===== src/rtl/seg7_pkg.sv =====
// Shared definitions for the decimal-readout adder: segment codes, FSM states
// and the decimal digit-count helper used to size-check the display.
package seg7_pkg;

   localparam logic [6:0] SEG_0     = 7'b1000000;
   localparam logic [6:0] SEG_1     = 7'b1111001;
   localparam logic [6:0] SEG_2     = 7'b0100100;
   localparam logic [6:0] SEG_3     = 7'b0110000;
   localparam logic [6:0] SEG_4     = 7'b0011001;
   localparam logic [6:0] SEG_5     = 7'b0010010;
   localparam logic [6:0] SEG_6     = 7'b0000010;
   localparam logic [6:0] SEG_7     = 7'b1111000;
   localparam logic [6:0] SEG_8     = 7'b0000000;
   localparam logic [6:0] SEG_9     = 7'b0010000;
   localparam logic [6:0] SEG_BLANK = 7'b1111111;

   typedef enum logic [1:0] {IDLE, ADD, SHIFT, DONE} state_t;

   // {g,f,e,d,c,b,a}, active-low; non-decimal nibbles render blank
   function automatic logic [6:0] seg_code(input logic [3:0] d);
      case (d)
         4'd0:    return SEG_0;
         4'd1:    return SEG_1;
         4'd2:    return SEG_2;
         4'd3:    return SEG_3;
         4'd4:    return SEG_4;
         4'd5:    return SEG_5;
         4'd6:    return SEG_6;
         4'd7:    return SEG_7;
         4'd8:    return SEG_8;
         4'd9:    return SEG_9;
         default: return SEG_BLANK;
      endcase
   endfunction

   // decimal digits needed to print 2^n - 1
   function automatic int dec_digits(input int n);
      longint unsigned v;
      int d;
      v = (64'd1 << n) - 64'd1;
      d = 1;
      for (int i = 0; i < 20; i++) begin
         if (v >= 64'd10) begin
            v = v / 64'd10;
            d = d + 1;
         end
      end
      return d;
   endfunction

endpackage


===== src/rtl/bin2bcd_seq.sv =====
// Sequential double-dabble, one input bit per cycle. done and bcd are valid in
// the cycle of the final step so the caller can capture on that same edge.
module bin2bcd_seq #(
   parameter int NBITS  = 9,
   parameter int DIGITS = 3
) (
   input  logic                  clk,
   input  logic                  rst_n,
   input  logic                  start,
   input  logic [NBITS-1:0]      bin,
   output logic                  done,
   output logic [4*DIGITS-1:0]   bcd
);

   localparam int CW = $clog2(NBITS + 1);

   logic [NBITS-1:0]            sr;
   logic [4*DIGITS-1:0]         acc;
   logic [4*DIGITS-1:0]         adj;
   logic [4*DIGITS+NBITS-1:0]   nxt;
   logic [CW-1:0]               cnt;
   logic                        run;

   for (genvar i = 0; i < DIGITS; i++) begin : g_adj
      assign adj[4*i +: 4] = (acc[4*i +: 4] >= 4'd5) ? acc[4*i +: 4] + 4'd3 : acc[4*i +: 4];
   end

   assign nxt  = {adj, sr} << 1;
   assign bcd  = nxt[4*DIGITS+NBITS-1:NBITS];
   assign done = run && (cnt == CW'(NBITS - 1));

   always_ff @(posedge clk or negedge rst_n) begin
      if (!rst_n) begin
         sr  <= '0;
         acc <= '0;
         cnt <= '0;
         run <= 1'b0;
      end else if (start) begin
         sr  <= bin;
         acc <= '0;
         cnt <= '0;
         run <= 1'b1;
      end else if (run) begin
         acc <= bcd;
         sr  <= nxt[NBITS-1:0];
         if (done) begin
            cnt <= '0;
            run <= 1'b0;
         end else begin
            cnt <= cnt + CW'(1);
         end
      end
   end

endmodule


===== src/rtl/adder_bcd_display.sv =====
// Registered adder with decimal readout on a scanned bank of active-low
// seven-segment digits; shows either the decimal sum or the carry-out.
module adder_bcd_display
   import seg7_pkg::*;
#(
   parameter int WIDTH    = 8,
   parameter int DIGITS   = 4,
   parameter int SCAN_DIV = 50000
) (
   input  logic               clk,
   input  logic               rst_n,
   input  logic [WIDTH-1:0]   a,
   input  logic [WIDTH-1:0]   b,
   input  logic               sel,
   input  logic               start,
   output logic               busy,
   output logic               done,
   output logic [WIDTH-1:0]   sum_out,
   output logic               cout,
   output logic [6:0]         seg,
   output logic [DIGITS-1:0]  an
);

   localparam int PW = $clog2(SCAN_DIV);
   localparam int IW = (DIGITS > 1) ? $clog2(DIGITS) : 1;

   if (DIGITS < dec_digits(WIDTH + 1)) begin : g_digits_chk
      $error("DIGITS too small to show the full sum");
   end

   state_t                    state;
   logic [WIDTH-1:0]          a_r, b_r;
   logic                      sel_r;
   logic [WIDTH:0]            sum_w;
   logic                      cv_done;
   logic [4*DIGITS-1:0]       cv_bcd;
   logic [DIGITS-1:0][6:0]    disp, disp_ld;
   logic                      lit;
   logic [PW-1:0]             pres;
   logic [IW-1:0]             idx;

   assign sum_w = {1'b0, a_r} + {1'b0, b_r};

   bin2bcd_seq #(.NBITS(WIDTH + 1), .DIGITS(DIGITS)) u_bcd (
      .clk   (clk),
      .rst_n (rst_n),
      .start (state == ADD),
      .bin   (sum_w),
      .done  (cv_done),
      .bcd   (cv_bcd)
   );

   // blank leading zeros, but digit 0 always lit so zero reads "0"
   always_comb begin
      disp_ld = {DIGITS{SEG_BLANK}};
      lit     = 1'b0;
      if (sel_r) begin
         for (int i = DIGITS - 1; i >= 0; i--) begin
            lit = lit | (cv_bcd[4*i +: 4] != 4'd0) | (i == 0);
            if (lit) disp_ld[i] = seg_code(cv_bcd[4*i +: 4]);
         end
      end else begin
         disp_ld[0] = seg_code({3'b000, cout});
      end
   end

   always_ff @(posedge clk or negedge rst_n) begin
      if (!rst_n) begin
         state   <= IDLE;
         a_r     <= '0;
         b_r     <= '0;
         sel_r   <= 1'b0;
         sum_out <= '0;
         cout    <= 1'b0;
         busy    <= 1'b0;
         done    <= 1'b0;
         disp    <= {DIGITS{SEG_BLANK}};
      end else begin
         busy <= (state == ADD) || (state == SHIFT);
         done <= (state == DONE);
         case (state)
            IDLE: if (start) begin
               a_r   <= a;
               b_r   <= b;
               sel_r <= sel;
               state <= ADD;
            end
            ADD: begin
               {cout, sum_out} <= sum_w;
               state           <= SHIFT;
            end
            SHIFT: if (cv_done) begin
               disp  <= disp_ld;
               state <= DONE;
            end
            DONE:    state <= IDLE;
            default: state <= IDLE;
         endcase
      end
   end

   // free-running scan, independent of the FSM
   always_ff @(posedge clk or negedge rst_n) begin
      if (!rst_n) begin
         pres <= '0;
         idx  <= '0;
         seg  <= SEG_BLANK;
         an   <= ~DIGITS'(1);
      end else begin
         if (pres == PW'(SCAN_DIV - 1)) begin
            pres <= '0;
            idx  <= (idx == IW'(DIGITS - 1)) ? '0 : idx + IW'(1);
         end else begin
            pres <= pres + PW'(1);
         end
         seg <= disp[idx];
         an  <= ~(DIGITS'(1) << idx);
      end
   end

endmodule


===== config.mk =====
export PLATFORM = asap7
export DESIGN_NAME = adder_bcd_display
export DESIGN_NICKNAME = d
export VERILOG_FILES = /design/src/rtl/seg7_pkg.sv /design/src/rtl/bin2bcd_seq.sv /design/src/rtl/adder_bcd_display.sv
export SDC_FILE = /design/constraint.sdc
export NUM_CORES = 1
export LEC_CHECK = 0
export BUFFER_PORTS_ARGS = -buffer_cell BUFx2_ASAP7_75t_R
export CORE_AREA = 1 1 12 17.6
export CORNER = TC
export DETAILED_ROUTE_END_ITERATION = 6
export DIE_AREA = 0 0 13 18.6
export GPL_TIMING_DRIVEN = 1
export PLACE_DENSITY = 0.85
export SLEW_MARGIN = 20
export SYNTH_ARGS = -nofsm -noshare
export SYNTH_HDL_FRONTEND = slang
export SYNTH_SLANG_ARGS = --single-unit
export TNS_END_PERCENT = 50

===== constraint.sdc =====
# times in ps, capacitances in fF
create_clock -name clk -period 340 [get_ports clk]
set_clock_uncertainty 5 [all_clocks]
set_input_delay 34 -clock clk [delete_from_list [all_inputs] [get_ports clk]]
set_output_delay 34 -clock clk [all_outputs]
set_load 1 [all_outputs]

==> flow_metrics.py, run 1 <==
metrics = {
    "cells_and_area": {
        "flow.area_growth_from_synthesis_pct": 21.8,
        "num-fill-cells": 894,
        "drive_above_1_share": 0.360,
        "reg_area_um2": 44.4,
        "multi_input_area_um2": 48.0,
        "final_cell_mix": "DFFASRHQNx1_ASAP7_75t_R (117), TIEHIx1_ASAP7_75t_R (117), BUFx2_ASAP7_75t_R (88)",
        "numnets_final": 937,
        "antenna_cells_inserted": 0,
        "utilization": 0.667,
    },
    "floorplanning": {
        "floorplan.core_area_um2": 181,
        "fp.dieArea_um2": 242,
        "top_level_ports": 42,
        "chipWidth_um": 13,
        "start_util": 0.547,
        "die_height_um": 18.6,
        "floorplan.rows": 61,
    },
    "sta": {
        "setup-tns-final_ps": -38.4,
        "fmax_mhz": 2780,
        "finalWorstPathRequiredPeriod_ps": 359,
        "timing_hold_violations_final": 0,
        "maxSlewHeadroom": 0.478,
        "worstMarginPinSlew_ps": 167,
        "post-route-worst-setup-slack_ps": -19.5,
        "setup_viol_count_final": 2,
        "layout_worst_path_cycle_share": 1.06,
        "unrepaired_setup_endpoints_after_global_routing": "yes",
        "final-max-slew-violation-count": 0,
    },
    "setup_path": {
        "end_kind": "register",
        "critical_path_start_end_classification": "register to register",
        "cp.required_ps": 399,
        "critPathMaxStageDelay_ps": 64,
        "worst-path-max-fanout": 2,
        "worstPathCellList": "NOR2x1 > FAx1 > INVx1 > FAx1 > MAJx2 > MAJx2 > MAJx2 > MAJx2 > XNOR2x2 > OA21x2",
        "cp.buffers_inverters": 1,
        "critical_path_arrival_ps": 419,
        "critical_path_s_slowest_cell": "DFFASRHQNx1_ASAP7_75t_R",
        "crit_path_leading_delay_family": "adder cells",
        "crit_start_category": "register",
        "cpMostUsedCell": "MAJx2_ASAP7_75t_R",
    },
    "synth": {
        "compound_gate_portion_of_the_synthesized_area": 0.233,
        "synth_simple_gate_area_frac": 0.177,
        "synth_fa_ha_area_frac": 0.0148,
        "synth_sequential_area_ratio": 0.449,
        "synthesized_area_per_cell_um2": 0.144,
        "synth-seq-cells": 117,
        "yosysUniqueCellTypes": 33,
        "dominant_combinational_cell_family_by_area_after_synthesis": "compound AO/OA/AOI/OAI gates",
        "synthesis.instances": 687,
        "synth-xor-area-share": 0.0617,
        "synthesis.area_um2": 98.8,
        "syn_warnings": 1,
    },
    "clock_network": {
        "cts_buffers": 17,
        "tritoncts": "built",
        "root_buffer_master": "BUFx4_ASAP7_75t_R",
        "count_of_h_tree_levels_built_during_cts": 4,
        "cts.path.max_buffers": 2,
        "insertion_delay_ps": 84,
        "clock_sinks": 117,
        "clock_edge_transition_at_the_registers_on_the_reported_setup_and_hold_paths_ps": 15,
    },
    "grt": {
        "via_count_of_the_first_global_routing_pass": 6573,
        "grt_start_max_net_pins": 61,
        "grt-ovfl-total": 0,
        "gr-usage-all-layers": 0.0954,
        "grt_pass1_wl_mm": 3.02,
    },
    "power": {
        "finalPower_uw": 2440,
        "total_leakage_power_uw": 0.0894,
        "power_density_nw_per_um2": 20300,
        "power.ir.vdd_worst_mv": 8.00,
    },
    "placed_design": {
        "finalWeightedCongestion": 0.566,
        "dpl.hpwl_mm": 1.22,
        "place.port_buffers": 41,
        "dp_slack_ps": -10.3,
    },
    "hold_path": {
        "holdCritPathClass": "input port to asynchronous set/reset pin",
    },
    "detailed_routing": {
        "post-route-drc-count": 0,
        "routed_via_density": 6.37,
        "drt_pass1_iterations": 6,
        "drtIter0Drc": 117,
        "num_vias": 6686,
        "drt_wl_total_mm": 1.77,
        "routed_wire_length_per_instance_um": 1.68,
        "antenna_violating_nets_remaining": 0,
    },
    "run": {
        "max_cap_viol_count": 0,
    },
    "run_status": {
        "status": "finished with violations",
        "failed_checks": "setup timing",
    },
}
## synth_stat cells, drive strengths merged
cell type / count / share of area
AND2: 45 / 0.040
AND3: 14 / 0.012
AND4: 7 / 0.0072
AND5: 1 / 0.0012
AO21: 76 / 0.067
AO22: 6 / 0.0080
AO221: 2 / 0.0030
AO32: 7 / 0.0083
AOI21: 20 / 0.024
AOI211: 3 / 0.0053
AOI22: 12 / 0.018
BUF: 42 / 0.031
DFFASRHQN: 117 / 0.45
FA: 2 / 0.0041
INV: 75 / 0.033
MAJ: 8 / 0.011
NAND2: 47 / 0.042
NAND3: 3 / 0.0049
NOR2: 38 / 0.034
NOR3: 1 / 0.0016
OA21: 26 / 0.027
OA211: 29 / 0.034
OA22: 4 / 0.0059
OA221: 1 / 0.0024
OAI21: 22 / 0.026
OAI22: 3 / 0.0044
OR2: 15 / 0.013
OR3: 12 / 0.011
OR4: 8 / 0.0083
OR5: 2 / 0.0024
TIEHI: 1 / 0.00044
XNOR2: 23 / 0.037
XOR2: 15 / 0.024
## state kept, by name (all words and copies together), names as in the netlist
signal and flops:
an 4, state 2, u_bcd.sr 9, done 1
a_r 8, u_bcd.acc 16, pres 16, sel_r 1
u_bcd.run 1, busy 1, seg 7, idx 2
u_bcd.cnt 4, b_r 8, cout 1, disp 28
sum_out 8
## worst paths after layout
kind                         endpoint  slack (ps)  cells past startpoint  startpoint
min in group clk               a_r[7]          17                      5        a[7]
hold reg to reg               disp[7]          53                      1     disp[7]
max in group asynchronous    pres[14]         242                      3       rst_n
setup reg to reg           sum_out[7]         -19                     10      b_r[0]
setup / recovery           sum_out[7]         -19                     10      b_r[0]
hold / removal               disp[11]           6                      2       rst_n
## per-stage QoR
step                      instance area (µm²)  instances  hold slack (ps)
after floorplan                           104        803             2.33
after global placement                    111        969             51.5
after detailed placement                  111        969             51.9
after CTS                                 120       1049             1.70
after global routing                      120       1050             5.45
final                                     120       1050             6.47
## area by class of cell
type / instances / share of cell area
tie cells: 117 / 0.0425
inverters: 75 / 0.0274
clock buffers: 20 / 0.0326
multi-input cells: 452 / 0.399
clock inverters: 12 / 0.0113
repair buffers: 135 / 0.0890
flip-flops and latches: 117 / 0.369
well taps: 122 / 0.0296
## where the power goes
part | switching [µW] | internal, µW | total [µW]
logic | 621 | 678 | 1300
registers | 127 | 574 | 701
clock network | 187 | 256 | 443
total | 935 | 1510 | 2440
## cell families after synthesis
group | Yosys count
buf+inv | 117
fa+ha+maj | 10
compound gates | 211
xor+xnor | 38
other cells | 1
simple gates | 193
flops | 117
## per-layer routing
metal	part of all wire	global-route usage	wire length (µm)	vias up
M7	0	0	0	-
M1	-	-	-	2654
M2	0.31	0.185	555	3724
M4	0.070	0.0229	124	33
M5	0.023	0.0283	41	0
M6	0	0	0	0
M3	0.59	0.224	1050	275
## repair_timing
action / in CTS / in global routing
hold endpoints to repair: 47 / 0
gates cloned: 0 / 0
setup buffers: 0 / 1
setup endpoints to repair: 2 / 5
hold buffers: 48 / 0
resized for setup: 0 / 1
Power figures use the tool's default switching activity.
==> run 2, diff against run 1 <==
--- a/config.mk
+++ b/config.mk
@@ -5,15 +5,17 @@
 export SDC_FILE = /design/constraint.sdc
 export NUM_CORES = 1
 export LEC_CHECK = 0
+export ABC_AREA = 1
 export BUFFER_PORTS_ARGS = -buffer_cell BUFx2_ASAP7_75t_R
-export CORE_AREA = 1 1 12 17.6
+export CAP_MARGIN = 10
+export CORE_AREA = 1 1 11.8 17.3
 export CORNER = TC
 export DETAILED_ROUTE_END_ITERATION = 6
-export DIE_AREA = 0 0 13 18.6
+export DIE_AREA = 0 0 12.8 18.3
 export GPL_TIMING_DRIVEN = 1
-export PLACE_DENSITY = 0.85
+export PLACE_DENSITY = 0.84
 export SLEW_MARGIN = 20
 export SYNTH_ARGS = -nofsm -noshare
 export SYNTH_HDL_FRONTEND = slang
 export SYNTH_SLANG_ARGS = --single-unit
-export TNS_END_PERCENT = 50
+export TNS_END_PERCENT = 1
==> run 2 against run 1 <==
The flow now finishes without violations. Non-clock buffer count shrank 26. Routed wire length shrank 9.5%. First-iteration DRC count grew 0.85%. Register-to-register slack gained 31 ps. Sequential share of layout area grew 1.9 points.
==> flow_metrics.py, run 2 <==
metrics = {
    "placed_design": {
        "place.port_buffers": 41,
        "dpl.hpwl_mm": 1.14,
        "finalWeightedCongestion": 0.546,
    },
    "sta": {
        "finalWorstPathRequiredPeriod_ps": 328,
        "setup-tns-final_ps": 0,
        "layout_worst_path_cycle_share": 0.965,
        "unrepaired_setup_endpoints_after_global_routing": "no",
        "worstMarginPinSlew_ps": 148,
        "setup_viol_count_final": 0,
        "maxSlewHeadroom": 0.538,
        "final-max-slew-violation-count": 0,
        "fmax_mhz": 3050,
        "timing_hold_violations_final": 0,
        "fin_worst_hold_slack_ps": 4.74,
    },
    "floorplanning": {
        "top_level_ports": 42,
        "die_height_um": 18.3,
        "start_util": 0.538,
        "chipWidth_um": 12.8,
        "floorplan.core_area_um2": 174,
        "floorplan.rows": 60,
        "fp.dieArea_um2": 234,
    },
    "power": {
        "power_density_nw_per_um2": 20400,
        "total_leakage_power_uw": 0.0736,
        "finalPower_uw": 2330,
        "power.ir.vdd_worst_mv": 6.69,
        "power.switching_uw": 976,
        "switching_share": 0.419,
        "share_seq_of_total_power": 0.300,
        "share_comb_of_total_power": 0.505,
        "clock_power_share": 0.196,
        "cellInternalPower_uw": 1350,
    },
    "setup_path": {
        "worst-path-max-fanout": 3,
        "worstPathCellList": "NOR2x1 > FAx1 > INVx1 > FAx1 > NOR2x1 > OA21x2 > AOI21x1 > OAI21x1 > OAI21x1",
        "critPathMaxStageDelay_ps": 71,
        "end_kind": "register",
        "cp.required_ps": 396,
        "crit_path_leading_delay_family": "compound AO/OA/AOI/OAI gates",
        "crit_start_category": "register",
        "critical_path_s_slowest_cell": "DFFASRHQNx1_ASAP7_75t_R",
        "critical_path_start_end_classification": "register to register",
        "r2r_setup_slack_ps": 12,
        "critical_path_arrival_ps": 384,
        "cp.buffers_inverters": 1,
    },
    "synth": {
        "syn_warnings": 1,
        "async_flop_share": 1.00,
        "synthesized_area_per_cell_um2": 0.143,
        "synth_largest_area_cell": "DFFASRHQNx1_ASAP7_75t_R",
        "synthesis.area_um2": 93.7,
        "synthesis.instances": 657,
        "ys_top_cells_by_area": "DFFASRHQNx1_ASAP7_75t_R (47%), NOR2x1_ASAP7_75t_R (7.4%), AOI21x1_ASAP7_75t_R (6.1%), INVx1_ASAP7_75t_R (6.0%), NAND2x1_ASAP7_75t_R (5.1%)",
        "synth-seq-cells": 117,
        "ys.flop_type": "DFFASRHQNx1_ASAP7_75t_R",
        "ys_top_cells_by_count": "INVx1_ASAP7_75t_R (128), DFFASRHQNx1_ASAP7_75t_R (117), NOR2x1_ASAP7_75t_R (79), NAND2x1_ASAP7_75t_R (55), AOI21x1_ASAP7_75t_R (49)",
        "yosys.cell_count.top_type": "INVx1_ASAP7_75t_R",
        "yosysUniqueCellTypes": 31,
        "synth_largest_type_area_fraction": 0.473,
        "synth_sequential_area_ratio": 0.473,
    },
    "grt": {
        "gr-usage-all-layers": 0.0849,
        "grt_start_max_net_pins": 35,
        "grtUsagem4": 0.0250,
        "grt_pass1_wl_mm": 2.65,
        "via_count_of_the_first_global_routing_pass": 5774,
        "grt_util_m2": 0.170,
        "grt-ovfl-total": 0,
        "routing_usage_on_m3": 0.196,
        "top_usage_layer": "M3",
    },
    "clock_network": {
        "count_of_h_tree_levels_built_during_cts": 4,
        "setup_repair_bufs_after_cts": 0,
        "clock_sinks": 117,
        "insertion_delay_ps": 83,
        "hold_buffers": 47,
        "cts.path.max_buffers": 2,
        "cts_buffers": 17,
        "cts-resized-gates": 0,
        "root_buffer_master": "BUFx4_ASAP7_75t_R",
        "tritoncts": "built",
        "clock_edge_transition_at_the_registers_on_the_reported_setup_and_hold_paths_ps": 15,
    },
    "detailed_routing": {
        "routed_wire_length_per_instance_um": 1.58,
        "post-route-drc-count": 0,
        "drtIter0Drc": 118,
        "num_vias": 6127,
        "antenna_violating_nets_remaining": 0,
        "drt_wl_total_mm": 1.60,
        "routed_via_density": 6.04,
        "drt_pass1_iterations": 4,
    },
    "cells_and_area": {
        "flow.area_growth_from_synthesis_pct": 22.1,
        "numnets_final": 903,
        "final_cell_mix": "INVx1_ASAP7_75t_R (128), DFFASRHQNx1_ASAP7_75t_R (117), TIEHIx1_ASAP7_75t_R (117)",
        "largest_reg_flops": 28,
        "final_common_cell": "INVx1_ASAP7_75t_R",
        "reg_top3": "disp x28, pres x16, u_bcd.acc x16",
        "drive_above_1_share": 0.233,
        "registers.top_by_ff_count": "disp",
        "antenna_cells_inserted": 0,
    },
    "run_status": {
        "status": "finished clean",
    },
    "hold_path": {
        "holdCritPathClass": "input port to asynchronous set/reset pin",
    },
    "run": {
        "max_cap_viol_count": 0,
    },
}
[run 2: cells by family after synthesis]
| family | synth area share |
|---|---|
| xor gates and xnor gates | 0.0411 |
| adders and majority gates | 0.00436 |
| and+or+nand+nor | 0.191 |
| other | 0.000467 |
| DFF | 0.473 |
| AOI/OAI and AO/OA | 0.213 |
| buffers and inverters | 0.0769 |
[run 2: power groups by stage]
stage | combinational, µW | sequential [µW] | clock, µW
6_report | 1180 | 699 | 456
3_5_place_dp | 1140 | 705 | 0
3_3_place_gp | 1130 | 703 | 0
2_1_floorplan | 1010 | 686 | 0
4_1_cts | 1170 | 698 | 460
5_1_grt | 1240 | 708 | 473
[run 2: worst register-to-register path: cells and delay by family, from the launching register on]
kind	cells	stage delay, ps
AO/OA/AOI/OAI	4	80
adder cells (fa/ha/maj)	2	71
buffers and inverters	1	27
flip-flops	1	71
AND/OR/NAND/NOR	2	52
[run 2: stage by stage]
stage | setup WS (ps) | std cells | utilization | instance area (µm²)
2_1_floorplan | 37.6 | 773 | - | 98.8
3_3_place_gp | 28.0 | 929 | 0.605 | 105
3_5_place_dp | 18.9 | 929 | 0.605 | 105
4_1_cts | 17.0 | 1008 | 0.655 | 114
5_1_grt | 1.89 | 1014 | 0.657 | 114
6_report | 12.0 | 1014 | 0.657 | 114
[run 2: final timing paths]
| kind | start | endpoint | depth (start not counted) |
|---|---|---|---|
| max in group asynchronous | rst_n | disp[25] | 4 |
| min reg2reg | pres[0] | pres[0] | 0 |
| min | rst_n | cout | 4 |
| min in group clk | a[7] | a_r[7] | 4 |
| max reg2reg | b_r[0] | u_bcd.sr[7] | 9 |
| max | b_r[0] | u_bcd.sr[7] | 9 |
[run 2: cell type report]
type	count	area, µm²
Tap cell	120	3.50
Sequential cell	117	44.4
Fill cell	825	59.7
Multi-Input combinational cell	391	42.1
Timing Repair Buffer	109	8.49
Inverter	128	5.60
Clock inverter	6	0.467
Clock buffer	26	4.77
Tie cell	117	5.12
[run 2: routing by layer]
layer	share of wire	routed length [µm]
M2	0.33	528
M3	0.58	935
M4	0.071	114
M5	0.014	22
M6	0	0
M7	0	0
==> run 3, diff against run 2 <==
--- a/config.mk
+++ b/config.mk
@@ -8,14 +8,16 @@
 export ABC_AREA = 1
 export BUFFER_PORTS_ARGS = -buffer_cell BUFx2_ASAP7_75t_R
 export CAP_MARGIN = 10
-export CORE_AREA = 1 1 11.8 17.3
+export CORE_AREA = 1 1 13.4 16
 export CORNER = TC
 export DETAILED_ROUTE_END_ITERATION = 6
-export DIE_AREA = 0 0 12.8 18.3
+export DIE_AREA = 0 0 14.4 17
 export GPL_TIMING_DRIVEN = 1
-export PLACE_DENSITY = 0.84
+export PLACE_DENSITY = 0.85
 export SLEW_MARGIN = 20
 export SYNTH_ARGS = -nofsm -noshare
 export SYNTH_HDL_FRONTEND = slang
+export SYNTH_HIERARCHICAL = 1
+export SYNTH_MINIMUM_KEEP_SIZE = 0
 export SYNTH_SLANG_ARGS = --single-unit
 export TNS_END_PERCENT = 1
==> run 3 against run 2 <==
Largest power group unchanged. Critical endpoint is now disp[9]. Routed wire length rose by 7.2%. Register-to-register slack is essentially flat. The run now ends with hold timing unresolved. Worst hold slack worse by 5.0 ps. Core utilization is 0.11 points higher. Synthesized cell count is 7.3% higher.
==> flow_metrics.py, run 3 <==
metrics = {
    "floorplanning": {
        "chipWidth_um": 14.4,
        "top_level_ports": 42,
        "start_util": 0.548,
        "fp.dieArea_um2": 245,
        "floorplan.core_area_um2": 184,
        "floorplan.rows": 55,
        "die_height_um": 17,
    },
    "sta": {
        "finalWorstPathRequiredPeriod_ps": 328,
        "worstMarginPinSlew_ps": 153,
        "fmax_mhz": 3050,
        "setup_viol_count_final": 0,
        "fin_worst_hold_slack_ps": -0.259,
        "unrepaired_setup_endpoints_after_global_routing": "no",
        "final-max-slew-violation-count": 0,
        "maxSlewHeadroom": 0.523,
        "layout_worst_path_cycle_share": 0.966,
        "setup-tns-final_ps": 0,
        "timing_hold_violations_final": 1,
    },
    "detailed_routing": {
        "wl_m4_um": 118,
        "drt_pass1_iterations": 4,
        "post-route-drc-count": 0,
        "drt_wl_total_mm": 1.72,
        "drtIter0Drc": 126,
        "routedLengthm2_um": 577,
        "num_vias": 6645,
        "antenna_violating_nets_remaining": 0,
        "route.m3.wl_um": 970,
        "routed_wire_length_per_instance_um": 1.62,
        "routed_via_density": 6.29,
    },
    "setup_path": {
        "crit_end": "disp[9]",
        "end_kind": "register",
        "critical_path_arrival_ps": 386,
        "worstReg2RegEnd": "disp[9]",
        "crit_start_category": "register",
        "worst_r2r_startpoint": "u_bcd/acc[9]",
        "cp.required_ps": 397,
        "number_of_cells_on_the_worst_reg_to_reg_path": 9,
        "worst-path-max-fanout": 5,
        "critical_path_start_end_classification": "register to register",
        "r2r_setup_slack_ps": 12,
        "worst_setup_path_startpoint": "u_bcd/acc[9]",
    },
    "placed_design": {
        "dpl.hpwl_mm": 1.23,
        "place.port_buffers": 41,
        "finalWeightedCongestion": 0.557,
    },
    "synth": {
        "yosys.cell_count.top_type": "INVx1_ASAP7_75t_R",
        "synthesis.instances": 705,
        "synthesized_area_per_cell_um2": 0.143,
        "synth-seq-cells": 117,
        "synth_sequential_area_ratio": 0.441,
        "synthesis.area_um2": 101,
        "syn_warnings": 33,
        "synth_largest_area_cell": "DFFASRHQNx1_ASAP7_75t_R",
        "synth_largest_type_area_fraction": 0.441,
        "yosysUniqueCellTypes": 47,
        "ys.flop_type": "DFFASRHQNx1_ASAP7_75t_R",
        "ys_top_cells_by_area": "DFFASRHQNx1_ASAP7_75t_R (44%), NOR2x1_ASAP7_75t_R (6.9%), INVx1_ASAP7_75t_R (5.3%), OAI21x1_ASAP7_75t_R (5.0%), AO21x1_ASAP7_75t_R (4.5%)",
        "async_flop_share": 1.00,
        "ys_top_cells_by_count": "INVx1_ASAP7_75t_R (122), DFFASRHQNx1_ASAP7_75t_R (117), NOR2x1_ASAP7_75t_R (79), AO21x1_ASAP7_75t_R (52)",
    },
    "cells_and_area": {
        "registers.top_by_ff_count": "disp",
        "antenna_cells_inserted": 0,
        "num-fill-cells": 858,
        "final_common_cell": "INVx1_ASAP7_75t_R",
        "reg_top3": "disp x28, pres x16, u_bcd/acc x16",
        "final_cell_mix": "INVx1_ASAP7_75t_R (119), DFFASRHQNx1_ASAP7_75t_R (117), TIEHIx1_ASAP7_75t_R (117)",
        "multi_input_area_um2": 47.2,
        "largest_reg_flops": 28,
        "reg_area_um2": 44.4,
        "flow.area_growth_from_synthesis_pct": 20.2,
        "utilization": 0.658,
        "numnets_final": 955,
        "drive_above_1_share": 0.272,
    },
    "grt": {
        "grt_start_max_net_pins": 51,
        "gr-usage-all-layers": 0.0903,
        "grt-ovfl-total": 0,
        "grt_pass1_wl_mm": 2.89,
        "via_count_of_the_first_global_routing_pass": 6401,
    },
    "clock_network": {
        "insertion_delay_ps": 85,
        "root_buffer_master": "BUFx4_ASAP7_75t_R",
        "count_of_h_tree_levels_built_during_cts": 4,
        "clock_sinks": 117,
        "cts.path.max_buffers": 2,
        "clock_edge_transition_at_the_registers_on_the_reported_setup_and_hold_paths_ps": 13,
        "tritoncts": "built",
        "cts_buffers": 17,
    },
    "hold_path": {
        "holdCritPathClass": "input port to asynchronous set/reset pin",
    },
    "power": {
        "finalPower_uw": 2600,
        "power_density_nw_per_um2": 21500,
        "total_leakage_power_uw": 0.0828,
        "power.ir.vdd_worst_mv": 5.56,
    },
    "run": {
        "max_cap_viol_count": 0,
    },
    "run_status": {
        "failed_checks": "hold timing",
        "status": "finished with violations",
    },
}
## run 3: worst min path at each step
| stage | endpoint | slack (ps) |
|---|---|---|
| floorplan | an[1] | 2 |
| global placement | pres[0] | 51 |
| detailed placement | pres[0] | 51 |
| CTS | a_r[1] | 0.1 |
| global route | disp[27] | 3 |
| finish | disp[27] | -0.3 |
## run 3: layer usage
metal / share of wire / global-route usage / up-vias
M3: 0.57 / 0.209 / 316
M4: 0.069 / 0.0217 / 55
M5: 0.029 / 0.0273 / 0
M2: 0.34 / 0.180 / 3689
M1: - / - / 2585
M6: 0 / 0 / 0
M7: 0 / 0 / -
## run 3: final cells by class
class,count,share of cell area
well taps,110,0.0265
repair buffers,116,0.0743
clock buffers,28,0.0431
clock inverters,4,0.00277
multi-input cells,428,0.391
flip-flops and latches,117,0.367
inverters,137,0.0534
tie cells,117,0.0423
## run 3: cell families after synthesis
group	after synthesis	share of synthesized area
flops	117	0.441
fa+ha+maj	2	0.00333
simple gates	207	0.201
compound gates	181	0.204
xor+xnor	38	0.0615
buf+inv	158	0.0887
other cells	2	0.000870
## run 3: power by group
group / internal [µW] / switching (µW)
registers: 573 / 153
clock network: 313 / 169
logic: 611 / 776
total: 1500 / 1100
## run 3: metrics by stage
stage                     setup slack [ps]  cell area, µm²  std cells
after CTS                           0.0671             121       1055
after detailed placement             0.684             111        970
after global routing                0.0522             121       1057
after global placement                6.82             111        970
after floorplan                       7.56             106        820
final                                 11.7             121       1057
## run 3: critical path: stages (launching register included)
cell	delay, ps
DFFASRHQNx1_ASAP7_75t_R	80
NAND2x1_ASAP7_75t_R	30
AOI21x1_ASAP7_75t_R	14
XOR2x2_ASAP7_75t_R	37
INVx1_ASAP7_75t_R	21
NOR2x2_ASAP7_75t_R	18
AND3x1_ASAP7_75t_R	32
AND3x4_ASAP7_75t_R	32
NOR2x2_ASAP7_75t_R	18
AOI22x1_ASAP7_75t_R	20
## run 3: timing repair
| item | 4_1_cts | 5_1_grt |
|---|---|---|
| setup buffers | 1 | 1 |
| endpoints found under the hold margin | 35 | 1 |
| resized for setup | 0 | 3 |
| setup endpoints to repair | 1 | 7 |
| pin swaps | 1 | 3 |
| hold buffers | 52 | 1 |
